### config.mk
export PLATFORM = asap7
export DESIGN_NAME = float_act_pipe
export DESIGN_NICKNAME = d
export VERILOG_FILES = /design/src/rtl/float_act_pipe_pkg.sv /design/src/rtl/float_act_lane.sv /design/src/rtl/float_act_pipe.sv
export SDC_FILE = /design/constraint.sdc
export NUM_CORES = 1
export LEC_CHECK = 0
export BUFFER_PORTS_ARGS = -buffer_cell BUFx2_ASAP7_75t_R
export CAP_MARGIN = 20
export CORE_MARGIN = 1
export CORE_UTILIZATION = 62
export CORNER = WC
export CTS_CLUSTER_SIZE = 14
export DETAILED_ROUTE_END_ITERATION = 8
export PLACE_DENSITY = 0.92
export RECOVER_POWER = 25
export SLEW_MARGIN = 20
export SYNTH_ARGS = -nofsm -noshare
export SYNTH_HDL_FRONTEND = slang
export SYNTH_HIERARCHICAL = 1
export SYNTH_MINIMUM_KEEP_SIZE = 0
export SYNTH_SLANG_ARGS = --single-unit
### constraint.sdc
# times in ps, capacitances in fF
create_clock -name clk -period 2640 [get_ports clk]
set_input_delay 528 -clock clk [delete_from_list [all_inputs] [get_ports clk]]
set_output_delay 528 -clock clk [all_outputs]
set_load 5 [all_outputs]
### src/rtl/float_act_pipe_pkg.sv
// rtl/float_act_pipe_pkg.sv - shared mode encodings and word-width helper for the activation pipe
package float_act_pipe_pkg;

    typedef enum logic [1:0] {
        MODE_PASS  = 2'd0,
        MODE_RELU  = 2'd1,
        MODE_LEAKY = 2'd2,
        MODE_CLAMP = 2'd3
    } act_mode_t;

    function automatic int word_width(input int exp_width, input int frac_width);
        return 1 + exp_width + frac_width;
    endfunction

endpackage

### src/rtl/float_act_lane.sv
// rtl/float_act_lane.sv - combinational single-float activation (pass/relu/leaky/clamp)
module float_act_lane
    import float_act_pipe_pkg::*;
#(
    parameter int EXP_WIDTH  = 8,
    parameter int FRAC_WIDTH = 23,
    parameter int W          = word_width(EXP_WIDTH, FRAC_WIDTH)
) (
    input  logic [W-1:0]         din,
    input  act_mode_t            mode,
    input  logic [EXP_WIDTH-1:0] leak_shift,
    input  logic [W-1:0]         clamp_max,
    output logic [W-1:0]         dout
);

    logic                  s;
    logic [EXP_WIDTH-1:0]  e;
    logic [FRAC_WIDTH-1:0] f;
    logic [W-1:0]          mag;
    logic [W-1:0]          bound;

    assign s     = din[W-1];
    assign e     = din[W-2 -: EXP_WIDTH];
    assign f     = din[FRAC_WIDTH-1:0];
    assign mag   = {1'b0, din[W-2:0]};
    // Sign of the bound is ignored, so the bound is always a non-negative value.
    assign bound = clamp_max & {1'b0, {(W-1){1'b1}}};

    always_comb begin
        dout = din;
        case (mode)
            MODE_PASS: dout = din;
            MODE_RELU: dout = s ? '0 : din;
            MODE_LEAKY: begin
                // Negative results that would underflow are flushed to +0.
                if (!s || (&e))
                    dout = din;
                else if (e > leak_shift)
                    dout = {1'b1, e - leak_shift, f};
                else
                    dout = '0;
            end
            MODE_CLAMP: begin
                if (s)
                    dout = '0;
                else if (mag > bound)
                    dout = bound;
                else
                    dout = din;
            end
            default: dout = din;
        endcase
    end

endmodule

### src/rtl/float_act_pipe.sv
// rtl/float_act_pipe.sv - two-stage streaming multi-lane float activation unit
module float_act_pipe
    import float_act_pipe_pkg::*;
#(
    parameter int EXP_WIDTH  = 8,
    parameter int FRAC_WIDTH = 23,
    parameter int LANES      = 4,
    parameter int CNT_WIDTH  = 32,
    parameter int W          = word_width(EXP_WIDTH, FRAC_WIDTH)
) (
    input  logic                 clk,
    input  logic                 rst,
    input  logic                 in_valid,
    output logic                 in_ready,
    input  logic [LANES*W-1:0]   in_data,
    input  logic [1:0]           in_mode,
    input  logic [EXP_WIDTH-1:0] leak_shift,
    input  logic [W-1:0]         clamp_max,
    output logic                 out_valid,
    input  logic                 out_ready,
    output logic [LANES*W-1:0]   out_data,
    output logic [CNT_WIDTH-1:0] out_count
);

    logic               s1_valid;
    logic [LANES*W-1:0] s1_data;
    act_mode_t          s1_mode;
    logic               s2_valid;
    logic [LANES*W-1:0] s2_data;
    logic [LANES*W-1:0] lane_result;
    logic               s2_load;

    assign s2_load   = !s2_valid || out_ready;
    assign in_ready  = !s1_valid || s2_load;
    assign out_valid = s2_valid;
    assign out_data  = s2_data;

    always_ff @(posedge clk or posedge rst) begin
        if (rst) begin
            s1_valid <= 1'b0;
            s1_data  <= '0;
            s1_mode  <= MODE_PASS;
        end else if (in_ready) begin
            s1_valid <= in_valid;
            if (in_valid) begin
                s1_data <= in_data;
                s1_mode <= act_mode_t'(in_mode);
            end
        end
    end

    for (genvar i = 0; i < LANES; i++) begin : g_lane
        float_act_lane #(
            .EXP_WIDTH  (EXP_WIDTH),
            .FRAC_WIDTH (FRAC_WIDTH),
            .W          (W)
        ) u_lane (
            .din        (s1_data[i*W +: W]),
            .mode       (s1_mode),
            .leak_shift (leak_shift),
            .clamp_max  (clamp_max),
            .dout       (lane_result[i*W +: W])
        );
    end

    // Output register only changes when empty or being drained, so stalled data holds.
    always_ff @(posedge clk or posedge rst) begin
        if (rst) begin
            s2_valid <= 1'b0;
            s2_data  <= '0;
        end else if (s2_load) begin
            s2_valid <= s1_valid;
            if (s1_valid)
                s2_data <= lane_result;
        end
    end

    always_ff @(posedge clk or posedge rst) begin
        if (rst)
            out_count <= '0;
        else if (s2_valid && out_ready)
            out_count <= out_count + 1'b1;
    end

endmodule

### asap7_excerpts/config.mk
# Some lines of asap7/config.mk
# A value set with ?= is a default, which the design's own settings replace.
export DONT_USE_CELLS          = *x1p*_ASAP7* *xp*_ASAP7*
export DONT_USE_CELLS          += SDF* ICG*
export PLACE_DENSITY ?= 0.60
export MIN_ROUTING_LAYER       ?= M2
export MIN_CLK_ROUTING_LAYER   ?= M4
export MAX_ROUTING_LAYER       ?= M7
### asap7_excerpts/tech.lef
# Some lines of asap7/lef/asap7_tech_1x_201209.lef
LAYER M1
  TYPE ROUTING ;
  DIRECTION VERTICAL ;
  PITCH 0.036 ;
  WIDTH 0.018 ;
END M1
LAYER M2
  TYPE ROUTING ;
  DIRECTION HORIZONTAL ;
  WIDTH 0.018 ;
  PITCH 0.045 0.036 ;
END M2
LAYER M3
  TYPE ROUTING ;
  DIRECTION VERTICAL ;
  PITCH 0.036 ;
  WIDTH 0.018 ;
END M3
LAYER M4
  TYPE ROUTING ;
  DIRECTION HORIZONTAL ;
  PITCH 0.048 ;
  WIDTH 0.024 ;
END M4
LAYER M5
  TYPE ROUTING ;
  DIRECTION VERTICAL ;
  PITCH 0.048 ;
  WIDTH 0.024 ;
END M5
LAYER M6
  TYPE ROUTING ;
  DIRECTION HORIZONTAL ;
  PITCH 0.064 ;
  WIDTH 0.032 ;
END M6
LAYER M7
  TYPE ROUTING ;
  DIRECTION VERTICAL ;
  PITCH 0.064 ;
  WIDTH 0.032 ;
  TYPE ROUTING ;
  DIRECTION VERTICAL ;
END M7
# Some lines of asap7/lef/asap7sc7p5t_28_R_1x_220121a.lef
SITE asap7sc7p5t
  CLASS CORE ;
  SIZE 0.054 BY 0.270 ;
END asap7sc7p5t
### asap7_excerpts/setRC.tcl
# Some lines of asap7/setRC.tcl
# kohm/um and fF/um, for estimates until the routed wires are extracted.
set_layer_rc -layer M2 -resistance 4.62311E-02 -capacitance 1.84542E-01
set_layer_rc -layer M3 -resistance 3.63251E-02 -capacitance 1.53955E-01
set_layer_rc -layer M4 -resistance 2.03083E-02 -capacitance 1.89434E-01
set_layer_rc -layer M5 -resistance 1.93005E-02 -capacitance 1.71593E-01
set_layer_rc -layer M6 -resistance 1.18619E-02 -capacitance 1.76146E-01
set_layer_rc -layer M7 -resistance 1.25311E-02 -capacitance 1.47030E-01
set_wire_rc -signal -resistance 3.23151E-02 -capacitance 1.73323E-01
set_wire_rc -clock -resistance 5.13971E-02 -capacitance 1.44549E-01
### asap7_excerpts/cells.lib
/* An excerpt, not the whole library; the values are those that the flow read. It holds, for a
   selection of cell families, the type with the most instances after synthesis of the first run. It
   also covers part of the worst setup path after synthesis of the first run. Some of that path's
   arcs have their delay table, with only the index points near the path's slews and loads. Units
   and nominal conditions, the same in each file, are given once. Everything else is left out. */
/* asap7/lib/NLDM/asap7sc7p5t_AO_RVT_SS_nldm_211120.lib.gz */
library (asap7sc7p5t_AO_RVT_SS_nldm_211120) {
  delay_model : table_lookup;
  capacitive_load_unit (1,ff);
  leakage_power_unit : "1pW";
  time_unit : "1ps";
  voltage_unit : "1V";
  input_threshold_pct_fall : 50;
  input_threshold_pct_rise : 50;
  nom_temperature : 100;
  nom_voltage : 0.63;
  output_threshold_pct_fall : 50;
  output_threshold_pct_rise : 50;
  slew_lower_threshold_pct_fall : 10;
  slew_lower_threshold_pct_rise : 10;
  slew_upper_threshold_pct_fall : 90;
  slew_upper_threshold_pct_rise : 90;
  operating_conditions (PVT_0P63V_100C) {
    process : 1;
    temperature : 100;
    voltage : 0.63;
  }
  cell (AO21x1_ASAP7_75t_R) {
    area : 0.08748;
    leakage_power () {
      value : 1595.57;
    }
    pin (Y) {
      direction : output;
      function : "(A1 * A2) + (B)";
    }
    pin (A1) {
      direction : input;
      capacitance : 0.514506;
    }
    pin (A2) {
      direction : input;
      capacitance : 0.528252;
    }
    pin (B) {
      direction : input;
      capacitance : 0.529141;
    }
  }
}
/* asap7/lib/NLDM/asap7sc7p5t_INVBUF_RVT_SS_nldm_220122.lib.gz */
library (asap7sc7p5t_INVBUF_RVT_SS_nldm_211120) {
  lu_table_template (delay_template_7x7_x1) {
    variable_1 : input_net_transition;
    variable_2 : total_output_net_capacitance;
  }
  cell (BUFx2_ASAP7_75t_R) {
    area : 0.0729;
    pin (Y) {
      direction : output;
      function : "A";
      timing () {
        related_pin : "A";
        timing_sense : positive_unate;
        timing_type : combinational;
        cell_fall (delay_template_7x7_x1) {
          index_1 ("20, 40, 80");
          index_2 ("2.88, 5.76, 11.52");
          values ( \
            "37.607, 45.5072, 60.0092", \
            "44.6455, 52.5143, 66.8659", \
            "56.051, 64.2226, 78.8034" \
          );
        }
      }
    }
    pin (A) {
      direction : input;
      capacitance : 0.5065;
    }
  }
  cell (INVx1_ASAP7_75t_R) {
    area : 0.04374;
    leakage_power () {
      value : 707.158;
    }
    pin (Y) {
      direction : output;
      function : "!A";
    }
    pin (A) {
      direction : input;
      capacitance : 0.578766;
    }
  }
}
/* asap7/lib/NLDM/asap7sc7p5t_OA_RVT_SS_nldm_211120.lib.gz */
library (asap7sc7p5t_OA_RVT_SS_nldm_211120) {
  cell (OA21x2_ASAP7_75t_R) {
    area : 0.10206;
    leakage_power () {
      value : 2495.68;
    }
    pin (Y) {
      direction : output;
      function : "(A1 * B) + (A2 * B)";
    }
    pin (A1) {
      direction : input;
      capacitance : 0.513005;
    }
    pin (A2) {
      direction : input;
      capacitance : 0.542924;
    }
    pin (B) {
      direction : input;
      capacitance : 0.531608;
    }
  }
}
/* asap7/lib/NLDM/asap7sc7p5t_SEQ_RVT_SS_nldm_220123.lib */
library (asap7sc7p5t_SEQ_RVT_SS_nldm_220123) {
  cell (DFFASRHQNx1_ASAP7_75t_R) {
    area : 0.37908;
    leakage_power () {
      value : 4004.39;
    }
    pin (QN) {
      direction : output;
      function : "IQN";
    }
    pin (CLK) {
      direction : input;
      capacitance : 0.433982;
    }
    pin (D) {
      direction : input;
      capacitance : 0.527811;
    }
    pin (RESETN) {
      direction : input;
      capacitance : 0.704025;
    }
    pin (SETN) {
      direction : input;
      capacitance : 1.02641;
    }
    ff (IQN,IQNN) {
      clear : "!SETN";
      clocked_on : "CLK";
      next_state : "!D";
      preset : "!RESETN";
    }
  }
}
/* asap7/lib/NLDM/asap7sc7p5t_SIMPLE_RVT_SS_nldm_211120.lib.gz */
library (asap7sc7p5t_SIMPLE_RVT_SS_nldm_211120) {
  lu_table_template (delay_template_7x7_x1) {
    variable_1 : input_net_transition;
    variable_2 : total_output_net_capacitance;
  }
  cell (OR3x1_ASAP7_75t_R) {
    area : 0.08748;
    pin (Y) {
      direction : output;
      function : "(A) + (B) + (C)";
      timing () {
        related_pin : "C";
        timing_sense : positive_unate;
        timing_type : combinational;
        cell_fall (delay_template_7x7_x1) {
          index_1 ("5, 10");
          index_2 ("2.88, 5.76");
          values ( \
            "57.6897, 73.1781", \
            "58.8612, 74.3498" \
          );
        }
      }
    }
    pin (A) {
      direction : input;
      capacitance : 0.549179;
    }
    pin (B) {
      direction : input;
      capacitance : 0.510903;
    }
    pin (C) {
      direction : input;
      capacitance : 0.511424;
    }
  }
}
### Use of the excerpt's cells after synthesis of the first run

Cells by type
* INVx1: count 470, total area 20.558 sq um
* OA21x2: count 375, total area 38.272 sq um
* DFFASRHQNx1: count 292, total area 110.691 sq um
* AO21x1: count 276, total area 24.144 sq um
* BUFx2: count 113, total area 8.238 sq um
* OR3x1: count 34, total area 2.974 sq um
* other types (44): count 1015, total area 124.863 sq um
* all cells: count 2575, total area 329.741 sq um

### Slew, load and delay along the worst setup path after synthesis of the first run

No wires, ideal clock.

* path type: input to output
* input arrival: 528.0 ps

Arc by arc
* OR3x1: arc C -> Y, edges fall -> fall, slew at the input 0.0 ps, output load 3.96 fF, cell delay 62.3 ps, arrival at the output 590.3 ps
* BUFx2: arc A -> Y, edges fall -> fall, slew at the input 50.4 ps, output load 5.11 fF, cell delay 53.8 ps, arrival at the output 644.1 ps
* BUFx2: arc A -> Y, edges fall -> fall, slew at the input 33.1 ps, output load 10.15 fF, cell delay 61.1 ps, arrival at the output 705.2 ps

* arrival: 705.2 ps
* required time: 2112.0 ps
* slack: 1406.8 ps

==> impl_metrics.csv, run 1 <==
group,metric,value,unit
global_routing,grt_use_total,16.58,%
synth,ys_warn_count,36,
timing,setup_total_neg_slack,0,ps
synth,mapped_area,329.7,µm²
die,width_of_the_die,25.06,µm
final_layout,finalInstanceArea,370.4,µm²
die,row_count,85,
pwr,combinationalPowerShare,51.4,%
detailed_routing,post_drt_via_cell_ratio,8.354,
timing,timing.slew.headroom,-151.6,%
detailed_routing,final_antenna_net_count,0,
status,status,"finished, violations left",
placement,postPlaceCellArea,360.9,µm²
final_layout,nNetsFinal,3279,
clock_network,cts_inserted_buffers,24,
synth,synth_area_per_cell,0.1281,µm²
clock_network,cts_num_sinks,292,
worst_setup_path,cp_top_family,"buffers and inverters",
clock_network,cts.clk_slew.worst_paths,19,ps
timing,skew,18.17,ps
detailed_routing,drc,0,
timing,timing.final.hold_violations,0,
detailed_routing,vias,27293,
pwr,max-vdd-ir-drop,0.0004580,V
timing,final_worst_path_cycle_share,52.11,%
timing,fin_crit,1376,ps
worst_setup_path,cp_data_required_time,2795,ps
detailed_routing,drtIter0Drc,818,
placement,gp_routability_congestion,0.6408,
worst_setup_path,ff2ff_setup_slack,1852,ps
die,floorplan.core_area,527.9,µm²
synth,yosys_most_used_dff,"DFFASRHQNx1_ASAP7_75t_R",
worst_setup_path,crit_slowest_cell,"INVx1_ASAP7_75t_R",
status,failed_checks,"max-capacitance violations, max-slew violations",
final_layout,drive_gt1_share,41.07,%
pwr,p_per_area,1243,nW/µm²
synth,synthCells,2575,
final_layout,number_of_filler_instances_in_the_final_layout,2549,
worst_setup_path,critical_path_buf_inv_count,5,
worst_setup_path,crit_path_end_kind,"async pin",
synth,ys_types,50,
worst_setup_path,worst_path_most_repeated_cell,"BUFx2_ASAP7_75t_R",
timing,max_clock_freq,726.9,MHz
clock_network,post-cts-setup-buffers,0,
synth,synth.yosys.seq_area_share,33.57,%
final_layout,finalCoreUtilization,70.16,%
worst_setup_path,cell_by_cell_listing_of_the_critical_path,"BUFx2 > INVx1 > BUFx2 > BUFx2 > BUFx5",
timing,rsz0062_at_grt,"no",
clock_network,cts-resized-gates,0,
worst_setup_path,slowest_delay,328,ps
die,io-pin-count,336,
worst_setup_path,r2r_cells,11,
worst_setup_path,path_max_fanout,60,
global_routing,first_global_vias,24443,
worst_setup_path,timing.critical_path.depth,5,
global_routing,overflow,0,
worst_hold_path,worst_hold_path_type,"register to register",
pwr,p_leak,3487,nW
synth,synth-async-reset-ratio,100.0,%
worst_hold_path,holdPathStages,1,
timing,hold_slack,92.89,ps
die,initial_core_util,62.46,%
pwr,seq_power_share,29.9,%
pwr,p_int,0.0002806,W
worst_setup_path,kind_of_start_point_of_the_critical_path,"input pin",
timing,timing.final.max_slew_violations,144,
die,die_height,25.06,µm
pwr,pwr-share-clk,18.7,%
worst_setup_path,worstSetupPathType,"input pin to async pin",
timing,total_setup_violations_reported_at_the_end_of_the_flow,0,
clock_network,postCtsHoldBufs,0,
synth,yosys_register_bits,292,
clock_network,tritoncts_clock_tree,"built",
flow_run,cap_violations,1,
placement,place.detailed.hpwl,6305,µm
final_layout,mostFrequentLayoutCell,"INVx1_ASAP7_75t_R",
timing,worst_setup_slack_after_layout,1264,ps
die,die_area,628.1,µm²
final_layout,most_frequent_cells_in_the_layout,"INVx1_ASAP7_75t_R (469), OA21x2_ASAP7_75t_R (375), BUFx2_ASAP7_75t_R (347), DFFASRHQNx1_ASAP7_75t_R (292), TIEHIx1_ASAP7_75t_R (292)",
pwr,p_sw_share,38.28,%
pwr,p_sw,0.0001762,W
placement,preCtsSetupSlack,1424,ps
final_layout,antenna_cells,0,
timing,timing_worst_slew_pin_value,805.1,ps
placement,place.port_buffers,334,
detailed_routing,route.final.wire_length,8890,µm
final_layout,synthesis_to_finish_area_growth,12.34,%
global_routing,grt_pass1_wl,13240,µm
worst_setup_path,worst-endpoint-arrival,1530,ps
clock_network,clock_tree.buffer_depth,3,
clock_network,clockRootBuffer,"BUFx8_ASAP7_75t_R",
global_routing,grt_start_max_net_pins,86,
detailed_routing,first_pass_iters,5,
detailed_routing,avgRoutedWirePerCell,2.721,µm
clock_network,cts.htree.levels,1,
clock_network,worst_skew_pair.late_latency,141,ps
-- flip-flops by register name (all words and copies together), names as in the netlist --
signal     cells
s1_data      128
out_data     128
s1_valid       1
out_valid      1
out_count     32
s1_mode        2
-- worst register-to-register path: cells and delay by family, from the launching register on --
kind,cells,stage delay (ps)
buffers and inverters,1,84
AO/OA/AOI/OAI,5,322
AND/OR/NAND/NOR,4,173
flip-flops,1,85
XOR/XNOR,1,87
-- power by group through the flow --
stage,combinational [W],sequential [W],clock [W]
2_1_floorplan,0.000195,0.000138,0
3_3_place_gp,0.000229,0.000138,0
3_5_place_dp,0.000232,0.000139,0
4_1_cts,0.000233,0.000138,0.0000854
5_1_grt,0.000244,0.000139,0.0000890
6_report,0.000237,0.000138,0.0000859
-- synth_stat cells, types with 5 or more instances --
| master | instances | area share [%] |
|---|---|---|
| INVx1_ASAP7_75t_R | 470 | 6.2 |
| OA21x2_ASAP7_75t_R | 375 | 12 |
| DFFASRHQNx1_ASAP7_75t_R | 292 | 34 |
| AO21x1_ASAP7_75t_R | 276 | 7.3 |
| NAND2x1_ASAP7_75t_R | 161 | 4.3 |
| XNOR2x2_ASAP7_75t_R | 128 | 6.2 |
| BUFx2_ASAP7_75t_R | 113 | 2.5 |
| OA22x2_ASAP7_75t_R | 82 | 3.6 |
| AND2x2_ASAP7_75t_R | 64 | 1.7 |
| AO22x1_ASAP7_75t_R | 53 | 2.1 |
| MAJx2_ASAP7_75t_R | 51 | 2.0 |
| OA211x2_ASAP7_75t_R | 51 | 1.8 |
| OR2x2_ASAP7_75t_R | 44 | 1.2 |
| AO221x1_ASAP7_75t_R | 38 | 1.7 |
| BUFx3_ASAP7_75t_R | 38 | 1.0 |
| OR3x1_ASAP7_75t_R | 34 | 0.90 |
| NOR2x1_ASAP7_75t_R | 33 | 0.88 |
| AND4x1_ASAP7_75t_R | 31 | 0.96 |
| AND3x1_ASAP7_75t_R | 26 | 0.69 |
| XNOR2x1_ASAP7_75t_R | 20 | 1.1 |
| OAI21x1_ASAP7_75t_R | 19 | 0.67 |
| OA222x2_ASAP7_75t_R | 16 | 0.85 |
| XOR2x2_ASAP7_75t_R | 16 | 0.78 |
| AO22x2_ASAP7_75t_R | 12 | 0.53 |
| AO32x1_ASAP7_75t_R | 12 | 0.42 |
| AOI221x1_ASAP7_75t_R | 11 | 0.68 |
| AOI22x1_ASAP7_75t_R | 10 | 0.44 |
| OR4x1_ASAP7_75t_R | 10 | 0.31 |
| OR4x2_ASAP7_75t_R | 10 | 0.35 |
| OR5x1_ASAP7_75t_R | 10 | 0.35 |
| FAx1_ASAP7_75t_R | 8 | 0.50 |
| AO31x2_ASAP7_75t_R | 7 | 0.50 |
| AND5x1_ASAP7_75t_R | 6 | 0.21 |
| AO222x2_ASAP7_75t_R | 6 | 0.32 |
| AOI21x1_ASAP7_75t_R | 6 | 0.21 |
| BUFx4f_ASAP7_75t_R | 6 | 0.21 |
| NOR3x1_ASAP7_75t_R | 5 | 0.24 |
-- routing by layer --
metal	part of all wire, %	wire (µm)	vias to the layer above	global-route usage [%]
M1	-	-	9456	-
M2	27	2390	14563	35.70
M3	48	4266	2894	33.49
M4	20	1792	360	7.411
M5	4.7	414	18	4.855
M6	0.15	13	2	0
M7	0.13	12	-	0.1977
-- final timing paths --
kind,startpoint,end
min in group asynchronous,rst,out_data[12]
setup / recovery,rst,out_data[77]
max in group clk,out_ready,in_ready
hold / removal,s1_valid,out_valid
setup reg to reg,s1_data[61],out_data[51]
hold reg to reg,s1_valid,out_valid
-- kinds of logic after synthesis --
| kind of cell | share of synthesized area (%) |
|---|---|
| AOI/OAI and AO/OA | 32.84 |
| xor gates and xnor gates | 8.065 |
| adders and majority gates | 2.525 |
| buffers and inverters | 10.26 |
| DFF | 33.57 |
| other | 0.01326 |
| and+or+nand+nor | 12.73 |
-- metrics by stage --
stage          total power, W  cells
4_1_cts             0.0004562   3257
5_1_grt             0.0004722   3267
2_1_floorplan       0.0003333   2866
3_5_place_dp        0.0003712   3231
6_report            0.0004603   3267
3_3_place_gp        0.0003668   3231
-- cell type report --
class	count	area, µm²	area share [%]
Clock buffer	26	7.757	2.094
Inverter	473	20.75	5.601
Multi-Input combinational cell	1647	185.2	49.99
Sequential cell	292	110.7	29.88
Tap cell	170	4.957	1.338
Tie cell	292	12.77	3.448
Timing Repair Buffer	367	28.31	7.644
(Power assumes the default switching activity.)
==> run 2, diff against run 1 <==
CORE_UTILIZATION = 54   (was 62)
PLACE_DENSITY = 0.86   (was 0.92)
clock period = 1170 ps   (was 2640 ps; I/O delays follow)
==> run 2 against run 1 <==
Effect of this change: the flow still finishes with violations (max-capacitance violations, max-slew violations); final cell count rose by 0.34%; sequential cell count is the same; largest power group unchanged; final area hardly changed; sequential share of layout area hardly changed; die area rose by 14%.
==> impl_metrics.csv, run 2 (synthesized netlist as in run 1, its figures left out) <==
group,metric,value,unit
placement,place.detailed.hpwl,6448,µm
detailed_routing,first_pass_iters,4,
timing,rsz0062_at_grt,"no",
worst_hold_path,worst_hold_path_type,"register to register",
global_routing,overflow,0,
worst_setup_path,cp_data_required_time,1325,ps
clock_network,clockRootBuffer,"BUFx8_ASAP7_75t_R",
die,die_area,713.4,µm²
timing,timing.slew.headroom,-253.3,%
pwr,max-vdd-ir-drop,0.001231,V
global_routing,grt_pass1_wl,13300,µm
die,row_count,91,
worst_setup_path,worst_path_most_repeated_cell,"BUFx2_ASAP7_75t_R",
final_layout,synthesis_to_finish_area_growth,12.33,%
final_layout,finalCoreUtilization,61.09,%
clock_network,worst_skew_pair.late_latency,139,ps
clock_network,cts_inserted_buffers,24,
worst_setup_path,worst-endpoint-arrival,1087,ps
global_routing,first_global_vias,24105,
timing,total_setup_violations_reported_at_the_end_of_the_flow,0,
worst_setup_path,slowest_delay,464,ps
final_layout,antenna_cells,0,
clock_network,clock_tree.buffer_depth,3,
detailed_routing,route.final.wire_length,9043,µm
timing,timing_worst_slew_pin_value,1131,ps
status,status,"finished, violations left",
die,io-pin-count,336,
worst_setup_path,cell_by_cell_listing_of_the_critical_path,"BUFx2 > INVx1 > BUFx2",
clock_network,post-cts-setup-buffers,0,
worst_setup_path,worstSetupPathType,"input pin to async pin",
final_layout,total_area_of_sequential_cells,110.7,µm²
global_routing,grt_use_total,14.76,%
detailed_routing,m4_length,1754,µm
timing,final_worst_path_cycle_share,79.67,%
worst_setup_path,kind_of_start_point_of_the_critical_path,"input pin",
die,initial_core_util,54.38,%
die,width_of_the_die,26.71,µm
placement,gp_routability_congestion,0.6137,
timing,fin_crit,932.2,ps
pwr,p_leak,3479,nW
detailed_routing,wl_m2,2613,µm
pwr,p_per_area,2793,nW/µm²
die,die_height,26.71,µm
clock_network,tritoncts_clock_tree,"built",
status,failed_checks,"max-capacitance violations, max-slew violations",
final_layout,mostFrequentLayoutCell,"INVx1_ASAP7_75t_R",
detailed_routing,drc,0,
worst_setup_path,path_max_fanout,82,
detailed_routing,final_antenna_net_count,0,
detailed_routing,drtIter0Drc,873,
detailed_routing,avgRoutedWirePerCell,2.759,µm
final_layout,most_frequent_cells_in_the_layout,"INVx1_ASAP7_75t_R (469), OA21x2_ASAP7_75t_R (375), BUFx2_ASAP7_75t_R (348), DFFASRHQNx1_ASAP7_75t_R (292), TIEHIx1_ASAP7_75t_R (292)",
worst_setup_path,cp_top_family,"buffers and inverters",
clock_network,cts.clk_slew.worst_paths,18,ps
final_layout,multi_input_area,185.2,µm²
detailed_routing,vias,26731,
detailed_routing,post_drt_via_cell_ratio,8.155,
global_routing,grt_start_max_net_pins,91,
timing,timing.final.hold_violations,0,
clock_network,cts.htree.levels,1,
final_layout,nNetsFinal,3278,
worst_setup_path,crit_slowest_cell,"INVx1_ASAP7_75t_R",
clock_network,postCtsHoldBufs,0,
clock_network,cts_num_sinks,292,
placement,postPlaceCellArea,361.7,µm²
timing,skew,15.34,ps
worst_setup_path,critical_path_buf_inv_count,3,
placement,place.port_buffers,334,
flow_run,cap_violations,1,
die,floorplan.core_area,606.3,µm²
timing,setup_total_neg_slack,0,ps
final_layout,finalInstanceArea,370.4,µm²
timing,max_clock_freq,1073,MHz
final_layout,number_of_filler_instances_in_the_final_layout,2979,
worst_setup_path,ff2ff_setup_slack,385,ps
timing,timing.final.max_slew_violations,184,
clock_network,cts-resized-gates,0,
worst_setup_path,crit_path_end_kind,"async pin",
detailed_routing,wl_m3,4250,µm
final_layout,drive_gt1_share,41.05,%
-- run 2: changes by cell type in the layout (fill, tap and decap cells not counted) --
cell                 change
BUFx3_ASAP7_75t_R        -2
BUFx10_ASAP7_75t_R       -1
BUFx16f_ASAP7_75t_R      -2
BUFx6f_ASAP7_75t_R       +3
BUFx12f_ASAP7_75t_R      +1
BUFx2_ASAP7_75t_R        +1
BUFx4f_ASAP7_75t_R       -1
-- run 2: cell type report --
cell class	instances	area share, %
tie	292	3.448
multi-input combinational	1647	49.99
inverter	473	5.601
sequential	292	29.88
clock buffer	26	2.094
tap	182	1.433
timing repair buffer	366	7.546
-- run 2: metrics by stage --
step	power (W)	instances	hold slack [ps]	setup slack (ps)
final	0.001035	3278	89.52	237.8
after global routing	0.001064	3278	91.93	186.8
after CTS	0.001028	3272	89.25	384.3
after detailed placement	0.0008343	3246	87.39	247.3
after global placement	0.0008257	3244	85.80	253.4
after floorplan	0.0007458	2866	82.36	238.2
-- run 2: worst paths after layout --
path                       depth (start not counted)          start           end
max                                                3            rst  out_data[99]
min                                                1       s1_valid     out_valid
max reg2reg                                       11    s1_data[29]   out_data[1]
min reg2reg                                        1       s1_valid     out_valid
max in group clk                                  11  clamp_max[14]   out_data[1]
min in group asynchronous                          2            rst   s1_data[12]
-- run 2: per-layer routing --
layer | vias to the layer above | part of all wire, % | global-route usage (%)
M1 | 9454 | - | -
M4 | 357 | 19 | 6.409
M7 | - | 0 | 0
M5 | 0 | 4.7 | 4.181
M3 | 2671 | 47 | 29.32
M2 | 14249 | 29 | 32.71
M6 | 0 | 0 | 0
-- run 2: where the power goes --
group	total (W)	switching [W]	internal, W	leakage (nW)
registers	0.000310	0.0000335	0.000276	746
clock network	0.000195	0.0000846	0.000110	169
logic	0.000530	0.000280	0.000247	2560
==> run 3, diff against run 2 <==
clock period = 795 ps   (was 1170 ps; I/O delays follow)
==> run 3 against run 2 <==
Effect of this change: the run ends with max-slew violations unresolved; clock skew rose by 6.5 ps; routed wire length grew 2.8%; sequential share of layout area decreased by 0.39 points; non-clock buffer count rose by 66; hold slack worse by 46 ps; total power increased by 48%; critical path type is now register to register; critical endpoint is now out_data[4].
==> impl_metrics.csv, run 3 (synthesized netlist as in run 1, its figures left out) <==
group,metric,value,unit
timing,total_setup_violations_reported_at_the_end_of_the_flow,0,
clock_network,cts_inserted_buffers,24,
worst_setup_path,kind_of_start_point_of_the_critical_path,"register",
timing,worst_setup_slack_after_layout,70.78,ps
clock_network,post-cts-setup-buffers,0,
worst_hold_path,worst_hold_path_type,"input pin to async pin",
global_routing,overflow,0,
global_routing,first_global_vias,24432,
timing,max_clock_freq,1381,MHz
detailed_routing,avgRoutedWirePerCell,2.781,µm
clock_network,clockRootBuffer,"BUFx8_ASAP7_75t_R",
clock_network,clock_tree.buffer_depth,3,
placement,preCtsSetupSlack,17.52,ps
final_layout,synthesis_to_finish_area_growth,13.80,%
final_layout,most_frequent_cells_in_the_layout,"INVx1_ASAP7_75t_R (468), BUFx2_ASAP7_75t_R (411), OA21x2_ASAP7_75t_R (375), DFFASRHQNx1_ASAP7_75t_R (292), TIEHIx1_ASAP7_75t_R (292)",
worst_setup_path,r2r-start,"s1_data[29]",
die,row_count,91,
die,initial_core_util,54.38,%
timing,fin_crit,724.2,ps
placement,place.detailed.hpwl,6835,µm
placement,place.port_buffers,334,
worst_setup_path,critical_path.startpoint,"s1_data[29]",
die,die_height,26.71,µm
timing,skew,21.86,ps
status,status,"finished, violations left",
die,width_of_the_die,26.71,µm
global_routing,grt_start_max_net_pins,87,
global_routing,grt_use_total,15.18,%
timing,rsz0062_at_grt,"no",
pwr,finalPower,0.001528,W
final_layout,nNetsFinal,3344,
die,io-pin-count,336,
final_layout,mostFrequentLayoutCell,"INVx1_ASAP7_75t_R",
final_layout,antenna_cells,0,
clock_network,cts.clk_slew.worst_paths,21,ps
clock_network,cts-resized-gates,0,
clock_network,cts.htree.levels,1,
die,die_area,713.4,µm²
clock_network,cts_num_sinks,292,
placement,gp_routability_congestion,0.6229,
worst_setup_path,cp_data_required_time,889,ps
clock_network,postCtsHoldBufs,0,
detailed_routing,route.final.wire_length,9298,µm
placement,postPlaceCellArea,367.2,µm²
timing,final_worst_path_cycle_share,91.10,%
detailed_routing,post_drt_via_cell_ratio,8.270,
final_layout,drive_gt1_share,42.31,%
clock_network,tritoncts_clock_tree,"built",
detailed_routing,final_antenna_net_count,0,
detailed_routing,drc,0,
timing,setup_total_neg_slack,0,ps
die,floorplan.core_area,606.3,µm²
timing,timing_worst_slew_pin_value,509.2,ps
pwr,p_leak,3538,nW
clock_network,worst_skew_pair.late_latency,144,ps
global_routing,grt_pass1_wl,13630,µm
worst_setup_path,crit_path_end_kind,"register",
flow_run,cap_violations,0,
detailed_routing,vias,27656,
timing,timing.slew.headroom,-59.14,%
timing,timing.final.hold_violations,0,
pwr,p_per_area,4072,nW/µm²
worst_setup_path,worstSetupPathType,"register to register",
final_layout,finalInstanceArea,375.2,µm²
status,failed_checks,"max-slew violations",
detailed_routing,drtIter0Drc,931,
worst_setup_path,worst-endpoint-arrival,818,ps
pwr,max-vdd-ir-drop,0.001782,V
detailed_routing,first_pass_iters,4,
timing,timing.final.max_slew_violations,134,
worst_setup_path,path_max_fanout,16,
-- run 3: cell count changes in the layout (fill, tap and decap cells not counted), moves of 2 or more --
cell	change
BUFx2_ASAP7_75t_R	+63
BUFx3_ASAP7_75t_R	+4
BUFx4f_ASAP7_75t_R	+3
BUFx5_ASAP7_75t_R	-2
-- run 3: path summary, 6_finish.rpt --
kind | endpoint | slack [ps] | cells past startpoint
worst max-delay path | out_data[4] | 71 | 12
worst min-delay path | s1_data[41] | 44 | 2
worst max register to register | out_data[4] | 71 | 12
worst min register to register | out_valid | 91 | 1
max in group asynchronous | out_data[71] | 431 | 3
min in group clk | out_valid | 47 | 2
-- run 3: worst max-delay path, stage by stage (launching register included) --
cell and delay, ps:
DFFASRHQNx1_ASAP7_75t_R 84, INVx1_ASAP7_75t_R 85, XNOR2x2_ASAP7_75t_R 82, AND4x1_ASAP7_75t_R 31, AND5x1_ASAP7_75t_R 38, AND3x1_ASAP7_75t_R 32
OA211x2_ASAP7_75t_R 57, OR3x2_ASAP7_75t_R 66, OAI21x1_ASAP7_75t_R 26, BUFx5_ASAP7_75t_R 51, AND2x4_ASAP7_75t_R 45, OA22x2_ASAP7_75t_R 38
OA21x2_ASAP7_75t_R 32
-- run 3: per-stage QoR --
| step | hold WS [ps] | util [%] | std cells |
|---|---|---|---|
| 4_1_cts | 41.07 | 61.85 | 3343 |
| 5_1_grt | 41.39 | 61.89 | 3344 |
| 6_report | 43.58 | 61.89 | 3344 |
| 3_5_place_dp | 90.33 | 60.56 | 3317 |
| 2_1_floorplan | 82.36 | - | 2866 |
| 3_3_place_gp | 88.04 | 60.52 | 3315 |
-- run 3: area by class of cell --
class	count	area, µm²
inverter	473	20.89
tap	182	5.307
tie	292	12.77
sequential	292	110.7
timing repair buffer	432	32.59
clock buffer	25	7.436
clock inverter	1	0.3791
multi-input combinational	1647	185.2
fill	3005	231.1
-- run 3: per-layer routing --
| metal | GRT usage [%] | wire length, µm | up-vias |
|---|---|---|---|
| M6 | 0 | 4 | 0 |
| M1 | - | - | 9585 |
| M5 | 4.589 | 473 | 8 |
| M4 | 7.478 | 1855 | 400 |
| M2 | 33.40 | 2666 | 14760 |
| M3 | 29.47 | 4299 | 2903 |
| M7 | 0 | 0 | - |
-- run 3: where the power goes --
group,switching [W],internal [W]
Sequential,0.0000503,0.000405
Combinational,0.000415,0.000370
Clock,0.000127,0.000157
